--- config.mk ---
export PLATFORM = asap7
export DESIGN_NAME = mem_bus_ctrl
export DESIGN_NICKNAME = d
export VERILOG_FILES = /design/src/rtl/xm_mem_pkg.sv /design/src/rtl/mem_lane_steer.sv /design/src/rtl/mem_bus_ctrl.sv
export SDC_FILE = /design/constraint.sdc
export NUM_CORES = 1
export LEC_CHECK = 0
export ABC_AREA = 1
export BUFFER_PORTS_ARGS = -buffer_cell BUFx2_ASAP7_75t_R
export CAP_MARGIN = 20
export CORE_MARGIN = 1.2
export CORE_UTILIZATION = 40
export CORNER = TC
export DETAILED_ROUTE_END_ITERATION = 6
export PLACE_DENSITY = 0.72
export SYNTH_ARGS = -nofsm -noshare
export SYNTH_HDL_FRONTEND = slang
export SYNTH_HIERARCHICAL = 1
export SYNTH_MINIMUM_KEEP_SIZE = 0
export SYNTH_SLANG_ARGS = --single-unit
export TNS_END_PERCENT = 1
--- constraint.sdc ---
# times in ps, capacitances in fF
create_clock -name clk_i -period 450 [get_ports clk_i]
set_clock_uncertainty 20 [all_clocks]
set_input_delay 45 -clock clk_i [delete_from_list [all_inputs] [get_ports clk_i]]
set_output_delay 45 -clock clk_i [all_outputs]
set_load 3 [all_outputs]
--- src/rtl/xm_mem_pkg.sv ---
// Shared types and encodings for the memory bus controller.
package xm_mem_pkg;

  typedef enum logic [1:0] {
    StIdle,
    StAccess,
    StFault
  } state_e;

  localparam logic [1:0] BE_WORD = 2'b11;
  localparam logic [1:0] BE_LO   = 2'b01;
  localparam logic [1:0] BE_HI   = 2'b10;

  localparam logic RW_READ  = 1'b0;
  localparam logic RW_WRITE = 1'b1;

endpackage

--- src/rtl/mem_lane_steer.sv ---
// Combinational byte-lane steering: byte enables, write replication, read lane select.
module mem_lane_steer
  import xm_mem_pkg::*;
#(
  parameter int unsigned WORD = 16
) (
  input  logic            addr_lsb_i,
  input  logic            bw_i,
  input  logic [WORD-1:0] wdata_i,
  input  logic [WORD-1:0] rdata_i,
  output logic [1:0]      be_o,
  output logic [WORD-1:0] wdata_o,
  output logic [WORD-1:0] rdata_o
);

  always_comb begin
    be_o    = BE_WORD;
    wdata_o = wdata_i;
    rdata_o = rdata_i;
    if (bw_i) begin
      be_o         = addr_lsb_i ? BE_HI : BE_LO;
      wdata_o      = {(WORD / 8){wdata_i[7:0]}};
      rdata_o      = '0;
      rdata_o[7:0] = addr_lsb_i ? rdata_i[15:8] : rdata_i[7:0];
    end
  end

endmodule

--- src/rtl/mem_bus_ctrl.sv ---
// Memory bus controller: MAR/MDR requests to a 16-bit byte-enabled bus with ack handshake.
// Define MEM_TIMEOUT_EN to abort accesses that see no ack within TIMEOUT cycles.
module mem_bus_ctrl
  import xm_mem_pkg::*;
#(
  parameter int unsigned WORD    = 16,
  parameter int unsigned TIMEOUT = 15
) (
  input  logic            clk_i,
  input  logic            arst_i,
  input  logic            req_i,
  input  logic            rw_i,
  input  logic            bw_i,
  input  logic [WORD-1:0] mar_i,
  input  logic [WORD-1:0] omdr_i,
  output logic [WORD-1:0] imdr_o,
  output logic            imdr_wr_o,
  output logic            busy_o,
  output logic            done_o,
  output logic            err_o,
  output logic [WORD-1:0] mem_addr_o,
  output logic [WORD-1:0] mem_wdata_o,
  input  logic [WORD-1:0] mem_rdata_i,
  output logic            mem_rd_o,
  output logic            mem_wr_o,
  output logic [1:0]      mem_be_o,
  input  logic            mem_ack_i
);

  state_e          state_q;
  logic            addr_lsb_q, rw_q, bw_q;
  logic [WORD-1:0] omdr_q;
  logic            mem_rd_q, mem_wr_q;
  logic [WORD-1:0] mem_addr_q, mem_wdata_q, imdr_q;
  logic [1:0]      mem_be_q;
  logic            imdr_wr_q, done_q, err_q;

`ifdef MEM_TIMEOUT_EN
  localparam int unsigned CntW = ($clog2(TIMEOUT + 1) > 4) ? $clog2(TIMEOUT + 1) : 4;
  logic [CntW-1:0] tmo_q;
`endif

  // In IDLE the steering sees the incoming request so bus outputs register on acceptance;
  // afterwards it sees the latched fields so read data is steered with the request's lane.
  logic            st_lsb, st_bw;
  logic [WORD-1:0] st_wdata_in;
  logic [1:0]      st_be;
  logic [WORD-1:0] st_wdata, st_rdata;

  assign st_lsb      = (state_q == StIdle) ? mar_i[0] : addr_lsb_q;
  assign st_bw       = (state_q == StIdle) ? bw_i : bw_q;
  assign st_wdata_in = (state_q == StIdle) ? omdr_i : omdr_q;

  mem_lane_steer #(
    .WORD(WORD)
  ) u_lane_steer (
    .addr_lsb_i(st_lsb),
    .bw_i      (st_bw),
    .wdata_i   (st_wdata_in),
    .rdata_i   (mem_rdata_i),
    .be_o      (st_be),
    .wdata_o   (st_wdata),
    .rdata_o   (st_rdata)
  );

  always_ff @(posedge clk_i or posedge arst_i) begin
    if (arst_i) begin
      state_q     <= StIdle;
      addr_lsb_q  <= 1'b0;
      rw_q        <= RW_READ;
      bw_q        <= 1'b0;
      omdr_q      <= '0;
      mem_rd_q    <= 1'b0;
      mem_wr_q    <= 1'b0;
      mem_addr_q  <= '0;
      mem_wdata_q <= '0;
      mem_be_q    <= '0;
      imdr_q      <= '0;
      imdr_wr_q   <= 1'b0;
      done_q      <= 1'b0;
      err_q       <= 1'b0;
`ifdef MEM_TIMEOUT_EN
      tmo_q       <= '0;
`endif
    end else begin
      imdr_wr_q <= 1'b0;
      done_q    <= 1'b0;
      err_q     <= 1'b0;
      case (state_q)
        StIdle: begin
          if (req_i) begin
            addr_lsb_q <= mar_i[0];
            rw_q       <= rw_i;
            bw_q       <= bw_i;
            omdr_q     <= omdr_i;
`ifdef MEM_TIMEOUT_EN
            tmo_q      <= '0;
`endif
            if (!bw_i && mar_i[0]) begin
              state_q <= StFault;
            end else begin
              state_q     <= StAccess;
              mem_rd_q    <= (rw_i == RW_READ);
              mem_wr_q    <= (rw_i == RW_WRITE);
              mem_addr_q  <= {mar_i[WORD-1:1], 1'b0};
              mem_be_q    <= st_be;
              mem_wdata_q <= st_wdata;
            end
          end
        end
        StAccess: begin
          if (mem_ack_i) begin
            state_q     <= StIdle;
            mem_rd_q    <= 1'b0;
            mem_wr_q    <= 1'b0;
            mem_addr_q  <= '0;
            mem_wdata_q <= '0;
            mem_be_q    <= '0;
            done_q      <= 1'b0 | 1'b1;
            if (rw_q == RW_READ) begin
              imdr_q    <= st_rdata;
              imdr_wr_q <= 1'b1;
            end
`ifdef MEM_TIMEOUT_EN
          end else if (tmo_q == CntW'(TIMEOUT - 1)) begin
            state_q     <= StFault;
            mem_rd_q    <= 1'b0;
            mem_wr_q    <= 1'b0;
            mem_addr_q  <= '0;
            mem_wdata_q <= '0;
            mem_be_q    <= '0;
          end else begin
            tmo_q <= tmo_q + 1'b1;
`endif
          end
        end
        StFault: begin
          state_q <= StIdle;
          done_q  <= 1'b1;
          err_q   <= 1'b1;
        end
        default: state_q <= StIdle;
      endcase
    end
  end

  assign busy_o      = (state_q != StIdle);
  assign imdr_o      = imdr_q;
  assign imdr_wr_o   = imdr_wr_q;
  assign done_o      = done_q;
  assign err_o       = err_q;
  assign mem_addr_o  = mem_addr_q;
  assign mem_wdata_o = mem_wdata_q;
  assign mem_rd_o    = mem_rd_q;
  assign mem_wr_o    = mem_wr_q;
  assign mem_be_o    = mem_be_q;

endmodule

==> results of run 1 <==
## kinds of logic after synthesis
family / share of synthesized area
AND/OR/NAND/NOR: 0.272
AO/OA/AOI/OAI: 0.211
buffers and inverters: 0.122
flip-flops: 0.394
other: 0.00121
## area by class of cell
cell class,instances,area [µm²]
tap,98,2.86
multi-input combinational,314,34.9
clock inverter,2,0.160
timing repair buffer,185,13.9
sequential,75,28.4
inverter,72,3.50
clock buffer,14,1.78
fill,908,87.6
tie,76,3.32
## critical path, cell delays in order, from the launching register on
cell,delay (ps)
DFFASRHQNx1,99
NAND2x2,35
INVx2,20
BUFx3,50
NAND2x1,64
BUFx6f,48
OA21x2,32
## metrics by stage
stage	power [mW]	util
after global placement	0.843	0.465
after CTS	1.00	0.504
after floorplan	0.770	-
after global routing	1.03	0.504
after detailed placement	0.850	0.465
final	0.994	0.504
## cells in the final DEF (no fill, tap or decap)
cell type,count
AOI21x1,1
BUFx8,1
NAND2x1,74
BUFx2,175
AO21x2,1
TIEHIx1,75
NOR2x2,1
NOR3x1,1
INVx11,1
TIELOx1,1
BUFx4,9
NAND2x2,19
INVx8,1
NAND3x1,44
INVx6,1
INVx2,2
BUFx10,3
NOR2x1,23
AO21x1,18
INVx4,1
INVx3,1
INVx1,67
DFFASRHQNx1,75
OA21x2,53
AND2x2,8
BUFx3,6
AND3x1,1
BUFx6f,5
OAI21x1,69
AND3x4,1
## worst paths after layout
kind | start | endpoint | slack, ps | depth (start not counted)
worst max-delay path | state_q[1] | omdr_q[3] | 52 | 6
worst min-delay path | mar_i[7] | mem_addr_o[7] | 4 | 4
worst max register to register | state_q[1] | omdr_q[3] | 52 | 6
worst min register to register | imdr_o[8] | imdr_o[8] | 35 | 1
max in group asynchronous | arst_i | mem_addr_o[13] | 273 | 5
min in group asynchronous | arst_i | imdr_wr_o | 5 | 4
## state kept, by name, indices dropped and copies added (netlist names)
register and flops:
addr_lsb_q 1, bw_q 1, done_o 1, err_o 1
imdr_o 16, imdr_wr_o 1, mem_addr_o 15, mem_be_o 2
mem_rd_o 1, mem_wdata_o 16, mem_wr_o 1, omdr_q 16
rw_q 1, state_q 2
## routing by layer
layer / up-vias / track usage / routed length, µm
M1: 1971 / - / -
M4: 88 / 0.0187 / 105
M2: 2704 / 0.159 / 541
M7: - / 0 / 0
M6: 0 / 0 / 0
M5: 0 / 0.0351 / 95
M3: 256 / 0.145 / 709
## power by group through the flow
stage / combinational [mW] / sequential (mW) / clock [mW]
6_report: 0.522 / 0.327 / 0.145
5_1_grt: 0.550 / 0.332 / 0.153
4_1_cts: 0.528 / 0.328 / 0.148
3_5_place_dp: 0.517 / 0.333 / 0
3_3_place_gp: 0.511 / 0.332 / 0
2_1_floorplan: 0.441 / 0.329 / 0
==> metrics, run 1 <==
Final Max Slew Viols=0; Die Wd=15.8 µm; Comb pwr share=0.525; Placed Instance Area=82.1 µm²; mapped cell area=slightly above 70 µm²; DRT iter0 DRCs=102; Top FF cell, synth=DFFASRHQNx1; CTS Root Cell=BUFx4; slack of the critical path=51.8 ps; Sink Count=75; LEAKAGE=58.3 nW; first-pass GRT wire length=2350 µm; PortBufs=108; GPL Wtd Cong=0.560; Antenna Nets Post-Route=0; Avg Synthesized Cell Area=0.141 µm²; Crit Path Max Fanout=34; Worst VDD drop=2.18 mV; largest net degree at the start of global routing=just under 60; share of the yosys chip area belonging to registers=0.394; Area growth, synth to finish=23.2%; PD cells=11200 nW/µm²; Clock Power Share=0.145; CP Data Required Time=477 ps; Final nets=787; TritonCTS buffer count=9; max_slew headroom=0.434; Tmin final=398 ps; hold bufs inserted after CTS=66; clock buffer depth=2; Tcrit/Tclk final=0.885; DR WL/cell=between 1.5 and 2 µm; Vert. Die Dim=15.8 µm; CP Launch Type=register; vias per cell=6.00; post-synthesis cell type count=28; H-Tree Level Count=3; total wire length after detailed routing=1450 µm; Residual DRC=0; synth cell count leaders=DFFASRHQNx1, NAND2x1, OAI21x1, INVx1, OA21x2; total number of vias=5019; site row count=49; GRT Residual Overflow=0; Tightest Pin Transition=181 ps; outcome=finished, final reports clean; Final setup viols=0; Max Cap Violations=0; Flop pwr share=0.329; Tot GR Track Use=0.0730; drt first pass iters=4; Post-CTS Setup Repair Bufs=0; crit path kind=reg -> reg; Fmax achieved=2.51 GHz; share of cells above drive strength 1=0.392; Hold WS=3.83 ps; die area=between 200 and 300 µm²; post-route cell area=88.9 µm²; Skew-Pair Late Insertion Delay=about 64 ps; endpoints failing hold=0; cts repair resizes=0; initial core utilization=0.409; CTS tree=built; dpl cells=~750; Diodes inserted=0; I/O Pins=110; Clock transition at path regs=23 ps; RSZ-0062 raised after global routing=false; ys async rst share=1.00; TNS Setup=0 ps; number of non-filler instances in the completed layout=836; Switching Share=0.430; CP arrival=approximately 430 ps; Syn Inst Count=511; area share of the largest cell type after synthesis=0.394; largest area contributor in the netlist=DFFASRHQNx1; HP Class=in -> reg; internal power=0.567 mW; Setup WS pre-CTS=62.3 ps; CP Capture Type=register; number of global-route vias before repair=4946; most common cell in the synthesized netlist=DFFASRHQNx1; core footprint=176 µm²; yosys warns=33; DPL Wire Length=1060 µm; P_sw=0.427 mW; flip-flop and latch count after synthesis=75; top post-synthesis cells by area=DFFASRHQNx1, OAI21x1, NAND3x1, NAND2x1, OA21x2
Note: power is estimated with default switching activity, not from simulation.
==> run 2: changes to the inputs <==
Settings changed: ABC_AREA 1 to unset.
==> run 2 against run 1 <==
Final cell count is 7.4% lower; critical path depth is 2 lower; power down 16%; via count grew 5.1%; global-route usage rose by 0.57 points; setup slack improved by 17 ps; routed wire length up 10%; sequential share of layout area rose by 1.6 points; largest cell class unchanged; largest power group unchanged.
==> metrics, run 2 <==
top post-synthesis cells by area=DFFASRHQNx1, OA21x2, AO211x2, OA211x2, NAND2x1 (was DFFASRHQNx1, OAI21x1, NAND3x1, NAND2x1, OA21x2); clock buffer depth=2 (unchanged); Tcrit/Tclk final=0.848 (was 0.885); drt first pass iters=4 (unchanged); largest area contributor in the netlist=DFFASRHQNx1 (unchanged); total wire length after detailed routing=1600 µm (was 1450 µm); initial core utilization=0.413 (was 0.409); Worst path slowest cell=AO21x2 (was DFFASRHQNx1); final core occ=0.491 (was 0.504); first-pass GRT wire length=2500 µm (was 2350 µm); DPL Wire Length=1120 µm (was 1060 µm); commonest non-fill, non-tap cell in the layout=BUFx2 (unchanged); Max Cap Violations=0 (unchanged); total power=0.837 mW (was 0.994 mW); Crit Path Max Fanout=57 (was 34); TritonCTS buffer count=9 (unchanged); number of non-filler instances in the completed layout=774 (was 836); WL M3=776 µm (was 709 µm); Top FF cell, synth=DFFASRHQNx1 (unchanged); I/O Pins=110 (unchanged); outcome=finished, final reports clean (unchanged); DRT iter0 DRCs=131 (was 102); dpl cells=722 (was 754); vias per cell=6.81 (was 6.00); Antenna Nets Post-Route=0 (unchanged); Diodes inserted=0 (unchanged); HP Class=in -> async (was in -> reg); LEAKAGE=55.6 nW (was 58.3 nW); PortBufs=108 (unchanged); mapped cell area=71.1 µm² (was 72.1 µm²); ys async rst share=1.00 (unchanged); Worst VDD drop=2.47 mV (was 2.18 mV); Tmin final=381 ps (was 398 ps); Avg Synthesized Cell Area=0.144 µm² (was 0.141 µm²); Die Wd=15.7 µm (was 15.8 µm); GPL Wtd Cong=0.556 (was 0.560); max_slew headroom=0.278 (was 0.434); largest net degree at the start of global routing=58 (was 59); Final Max Slew Viols=0 (unchanged); share of cells above drive strength 1=0.531 (was 0.392); crit-path max cell delay=91 ps (was 99 ps); PD cells=9890 nW/µm² (was 11200 nW/µm²); Fmax achieved=2.62 GHz (was 2.51 GHz); Setup WS pre-CTS=72.8 ps (was 62.3 ps); post-synthesis cell type count=29 (was 28); Routed M4 length=167 µm (was 105 µm); slack of the critical path=68.6 ps (was 51.8 ps); Skew-Pair Late Insertion Delay=65 ps (was 64 ps); CP Capture Type=register (unchanged); Syn Inst Count=492 (was 511); synth cell count leaders=OA21x2, DFFASRHQNx1, INVx1, NAND2x1, OA211x2 (was DFFASRHQNx1, NAND2x1, OAI21x1, INVx1, OA21x2); Post-CTS Setup Repair Bufs=0 (unchanged); cts repair resizes=0 (unchanged); WL M2=569 µm (was 541 µm); CP arrival=409 ps (was 425 ps); share of the yosys chip area belonging to registers=0.400 (was 0.394); H-Tree Level Count=3 (unchanged); most common cell in the synthesized netlist=OA21x2 (was DFFASRHQNx1); flip-flop and latch count after synthesis=75 (unchanged); GRT Residual Overflow=0 (unchanged); CP cell instances=BUFx3 -> NAND2x1 -> AO21x2 -> AO211x2 (was NAND2x2 -> INVx2 -> BUFx3 -> NAND2x1 -> BUFx6f -> OA21x2); Tot GR Track Use=0.0787 (was 0.0730); Clock transition at path regs=26 ps (was 23 ps); Residual DRC=0 (unchanged); yosys warns=33 (unchanged); most frequent cells in the layout=BUFx2, OA21x2, DFFASRHQNx1, TIEHIx1, INVx1 (was BUFx2, DFFASRHQNx1, TIEHIx1); CTS Root Cell=BUFx4 (unchanged); area share of the largest cell type after synthesis=0.400 (was 0.394); Final setup viols=0 (unchanged); RSZ-0062 raised after global routing=false (unchanged); endpoints failing hold=0 (unchanged); r2r setup slk=69 ps (was 52 ps); Vert. Die Dim=15.7 µm (was 15.8 µm); TNS Setup=0 ps (unchanged); core footprint=172 µm² (was 176 µm²); die area=247 µm² (was 251 µm²); CTS tree=built (unchanged); CP Data Required Time=477 ps (about the same); Area growth, synth to finish=19.0% (was 23.2%); crit path kind=reg -> reg (unchanged); DR WL/cell=2.07 µm (was 1.74 µm); Sink Count=75 (unchanged); site row count=48 (was 49); total number of vias=5273 (was 5019); CP Launch Type=register (unchanged); Final nets=727 (was 787); number of global-route vias before repair=5027 (was 4946); Tightest Pin Transition=231 ps (was 181 ps)
run 2: changes by cell type in the layout (fill, tap and decap cells not counted), sizes merged, moves of 3 or more:
cell,previous run,this run
NOR2,24,33
BUF,199,161
OA211,0,35
NAND3,44,1
AO211,0,33
AND3,2,11
INV,74,68
OA21,53,88
OAI21,69,0
OR5,0,16
OR2,0,3
NAND2,93,40
AND2,8,17
run 2: per-layer routing:
metal,GRT usage,up-vias,share of wire
M7,0,-,0
M2,0.169,2904,0.36
M4,0.0285,77,0.10
M3,0.157,336,0.48
M5,0.0311,0,0.054
M1,-,1956,-
M6,0,0,0
run 2: what timing repair did:
action,in CTS,in global routing
setup endpoints to repair,0,0
hold endpoints to repair,20,0
hold buffers,36,0
run 2: kinds of logic after synthesis:
| kind of cell | count (synthesis) | synth area share |
|---|---|---|
| simple gates | 122 | 0.163 |
| flops | 75 | 0.400 |
| buf+inv | 117 | 0.114 |
| other cells | 2 | 0.00123 |
| compound gates | 176 | 0.321 |
run 2: final cells by class:
cell class                 instances  area (µm²)
sequential                        75        28.4
tap                               96        2.80
clock inverter                     5       0.423
tie                               76        3.32
inverter                          63        2.81
fill                             911        87.6
multi-input combinational        298        34.4
clock buffer                      11        1.30
timing repair buffer             150        11.1
run 2: worst paths after layout:
check                           start               to  cells after the start
max in group asynchronous      arst_i       imdr_o[12]                      3
hold reg to reg            imdr_o[15]       imdr_o[15]                      2
hold / removal                 arst_i   mem_addr_o[15]                      2
setup reg to reg           state_q[0]  mem_wdata_o[12]                      4
setup / recovery           state_q[0]  mem_wdata_o[12]                      4
min in group clk_i           mar_i[0]       addr_lsb_q                      3
run 2: where the power goes:
| part | internal [mW] | switching (mW) | leakage, nW |
|---|---|---|---|
| Combinational | 0.196 | 0.205 | 40.4 |
| Sequential | 0.264 | 0.0390 | 13.1 |
| Clock | 0.0580 | 0.0742 | 2.11 |
| Total | 0.518 | 0.318 | 55.6 |
run 2: per-stage QoR:
stage / area, µm² / hold WS, ps
after floorplan: 74.3 / 27.3
after global placement: 80.2 / 51.9
after detailed placement: 80.2 / 52.3
after CTS: 84.6 / 3.96
after global routing: 84.6 / 0.725
final: 84.6 / 4.38
run 2: worst max-delay path, delay by kind of cell, from the launching register on:
family | cells | cell delay (ps)
DFF | 1 | 73
buffers and inverters | 1 | 66
AOI/OAI and AO/OA | 2 | 154
and+or+nand+nor | 1 | 33
==> run 3: changes to the inputs <==
Clock period 450 ps to 375 ps, I/O delays scaled along.
==> run 3 against run 2 <==
Non-clock buffer count rose by 22; largest power group unchanged; critical endpoint is now imdr_o[12]; count of clock-buffer cells in the layout did not move; sequential power rose by 20%; die area did not move; power rose by 20%; design area rose by 2.3%.
==> metrics, run 3 (synthesis gave the netlist of run 2 again) <==
Final setup viols=0 (unchanged); number of global-route vias before repair=4987 (was 5027); Worst VDD drop=2.64 mV (was 2.47 mV); fillers=871 (was 911); Die Wd=15.7 µm (unchanged); area occupied by registers=28.4 µm² (unchanged); CTS Root Cell=BUFx4 (unchanged); core footprint=172 µm² (unchanged); crit-path max cell delay=74 ps (was 91 ps); Post-CTS Setup Repair Bufs=0 (unchanged); RSZ-0062 raised after global routing=false (unchanged); crit path to=imdr_o[12] (was mem_wdata_o[12]); max_slew headroom=0.466 (was 0.278); Vert. Die Dim=15.7 µm (unchanged); CTS tree=built (unchanged); DRT iter0 DRCs=201 (was 131); PortBufs=108 (unchanged); endpoints failing hold=0 (unchanged); site row count=48 (unchanged); DR WL/cell=2.05 µm (was 2.07 µm); Reg2Reg Capture Point=imdr_o[12] (was mem_wdata_o[12]); Max Cap Violations=0 (unchanged); H-Tree Level Count=3 (unchanged); Crit Path Max Fanout=18 (was 57); die area=247 µm² (unchanged); TNS Setup=0 ps (unchanged); GPL Wtd Cong=0.567 (was 0.556); GRT Residual Overflow=0 (unchanged); I/O Pins=110 (unchanged); Final Max Slew Viols=0 (unchanged); most used cell, CP=OA21x2; dpl cells=727 (was 722); r2r setup slk=45 ps (was 69 ps); crit path kind=reg -> reg (unchanged); commonest non-fill, non-tap cell in the layout=BUFx2 (unchanged); Sink Count=75 (unchanged); Tmin final=330 ps (was 381 ps); Area growth, synth to finish=21.7% (was 19.0%); TritonCTS buffer count=9 (unchanged); CP Launch Type=register (unchanged); Antenna Nets Post-Route=0 (unchanged); Residual DRC=0 (unchanged); Skew-Pair Late Insertion Delay=65 ps (about the same); GR M4 Demand/Resource=0.0304 (was 0.0285); largest delay contributor family on the critical path=simple AND/OR/NAND/NOR gates (was compound AO/OA/AOI/OAI gates); Fmax achieved=3.03 GHz (was 2.62 GHz); first-pass GRT wire length=2540 µm (was 2500 µm); Tightest Pin Transition=171 ps (was 231 ps); reg-to-reg critical path startpoint=state_q[0] (unchanged); largest net degree at the start of global routing=58 (unchanged); clock buffer depth=2 (unchanged); DPL Wire Length=1140 µm (was 1120 µm); Clock transition at path regs=26 ps (about the same); Final nets=749 (was 727); CP arrival=369 ps (was 409 ps); LEAKAGE=58.1 nW (was 55.6 nW); outcome=finished, final reports clean (unchanged); Worst path slowest cell=DFFASRHQNx1 (was AO21x2); total wire length after detailed routing=1630 µm (was 1600 µm); final core occ=0.502 (was 0.491); Tot GR Track Use=0.0801 (was 0.0787); Critical path buffers and inverters=1 (unchanged); Diodes inserted=0 (unchanged); vias per cell=6.77 (was 6.81); area occupied by multi-input gates=34.4 µm² (unchanged); HP Class=in -> reg (was in -> async); CP cell instances=NAND2x2 -> NAND2x1 -> OA21x2 -> INVx3 -> AND2x2 -> OR5x1 -> OA21x2 (was BUFx3 -> NAND2x1 -> AO21x2 -> AO211x2); drt first pass iters=4 (unchanged); PD cells=11600 nW/µm² (was 9890 nW/µm²); Worst path depth=7 (was 4); total number of vias=5378 (was 5273); share of cells above drive strength 1=0.544 (was 0.531); most frequent cells in the layout=BUFx2, OA21x2, DFFASRHQNx1, TIEHIx1, INVx1 (unchanged); Worst Reg-to-Reg Cells=7 (was 4); Worst setup startpoint=state_q[0] (unchanged); CP Capture Type=register (unchanged); number of non-filler instances in the completed layout=794 (was 774); CP Data Required Time=415 ps (was 477 ps); routing usage on M3=0.157 (about the same); Tcrit/Tclk final=0.879 (was 0.848); M2 Use GR=0.177 (was 0.169); initial core utilization=0.413 (unchanged); Hold Startpoint=rw_i; Most Crowded Layer GR=M2 (unchanged)
==> run 3: metal layers <==
| layer | wire length (µm) | vias to the layer above | share of wire |
|---|---|---|---|
| M5 | 79 | 0 | 0.049 |
| M1 | - | 1998 | - |
| M2 | 571 | 2926 | 0.35 |
| M4 | 184 | 76 | 0.11 |
| M3 | 791 | 378 | 0.49 |
| M7 | 0 | - | 0 |
| M6 | 0 | 0 | 0 |
==> run 3: how the worst min path moves through the flow <==
stage                           to  cells after the start  slack (ps)
floorplan               state_q[1]                      1          20
global placement        state_q[1]                      2          45
detailed placement      state_q[1]                      2          46
CTS                  mem_addr_o[6]                      3         0.5
global route        mem_addr_o[14]                      3        0.02
finish                        rw_q                      5           3
==> run 3: layout make-up <==
cell class	count	share of cell area
flip-flops and latches	75	0.329
well taps	96	0.0324
multi-input cells	298	0.398
inverters	63	0.0325
repair buffers	172	0.153
tie cells	76	0.0384
clock inverters	3	0.00337
clock buffers	11	0.0138
==> run 3: stage by stage <==
step	hold WS [ps]	total power [mW]	setup slack (ps)	area, µm²
final	3.19	1.00	45.2	86.5
after global routing	0.0239	1.04	35.6	86.5
after CTS	0.497	1.00	49.0	85.5
after detailed placement	45.7	0.852	51.6	81.2
after global placement	44.7	0.847	58.0	81.2
after floorplan	19.8	0.758	22.9	74.3
==> run 3: repair_timing <==
item,CTS,global route
hold buffers,39,14
endpoints found under the hold margin,57,14
gates resized for setup,0,0
==> run 3: report_power, final <==
group          switching (mW)  internal, mW
registers              0.0455         0.317
clock network          0.0850        0.0615
logic                   0.250         0.241
total                   0.381         0.620
==> run 3: worst reg2reg max path, delay by kind of cell (launching register included) <==
kind / cells / stage delay [ps]
simple gates: 4 / 116
compound gates: 2 / 75
flops: 1 / 74
buf+inv: 1 / 40
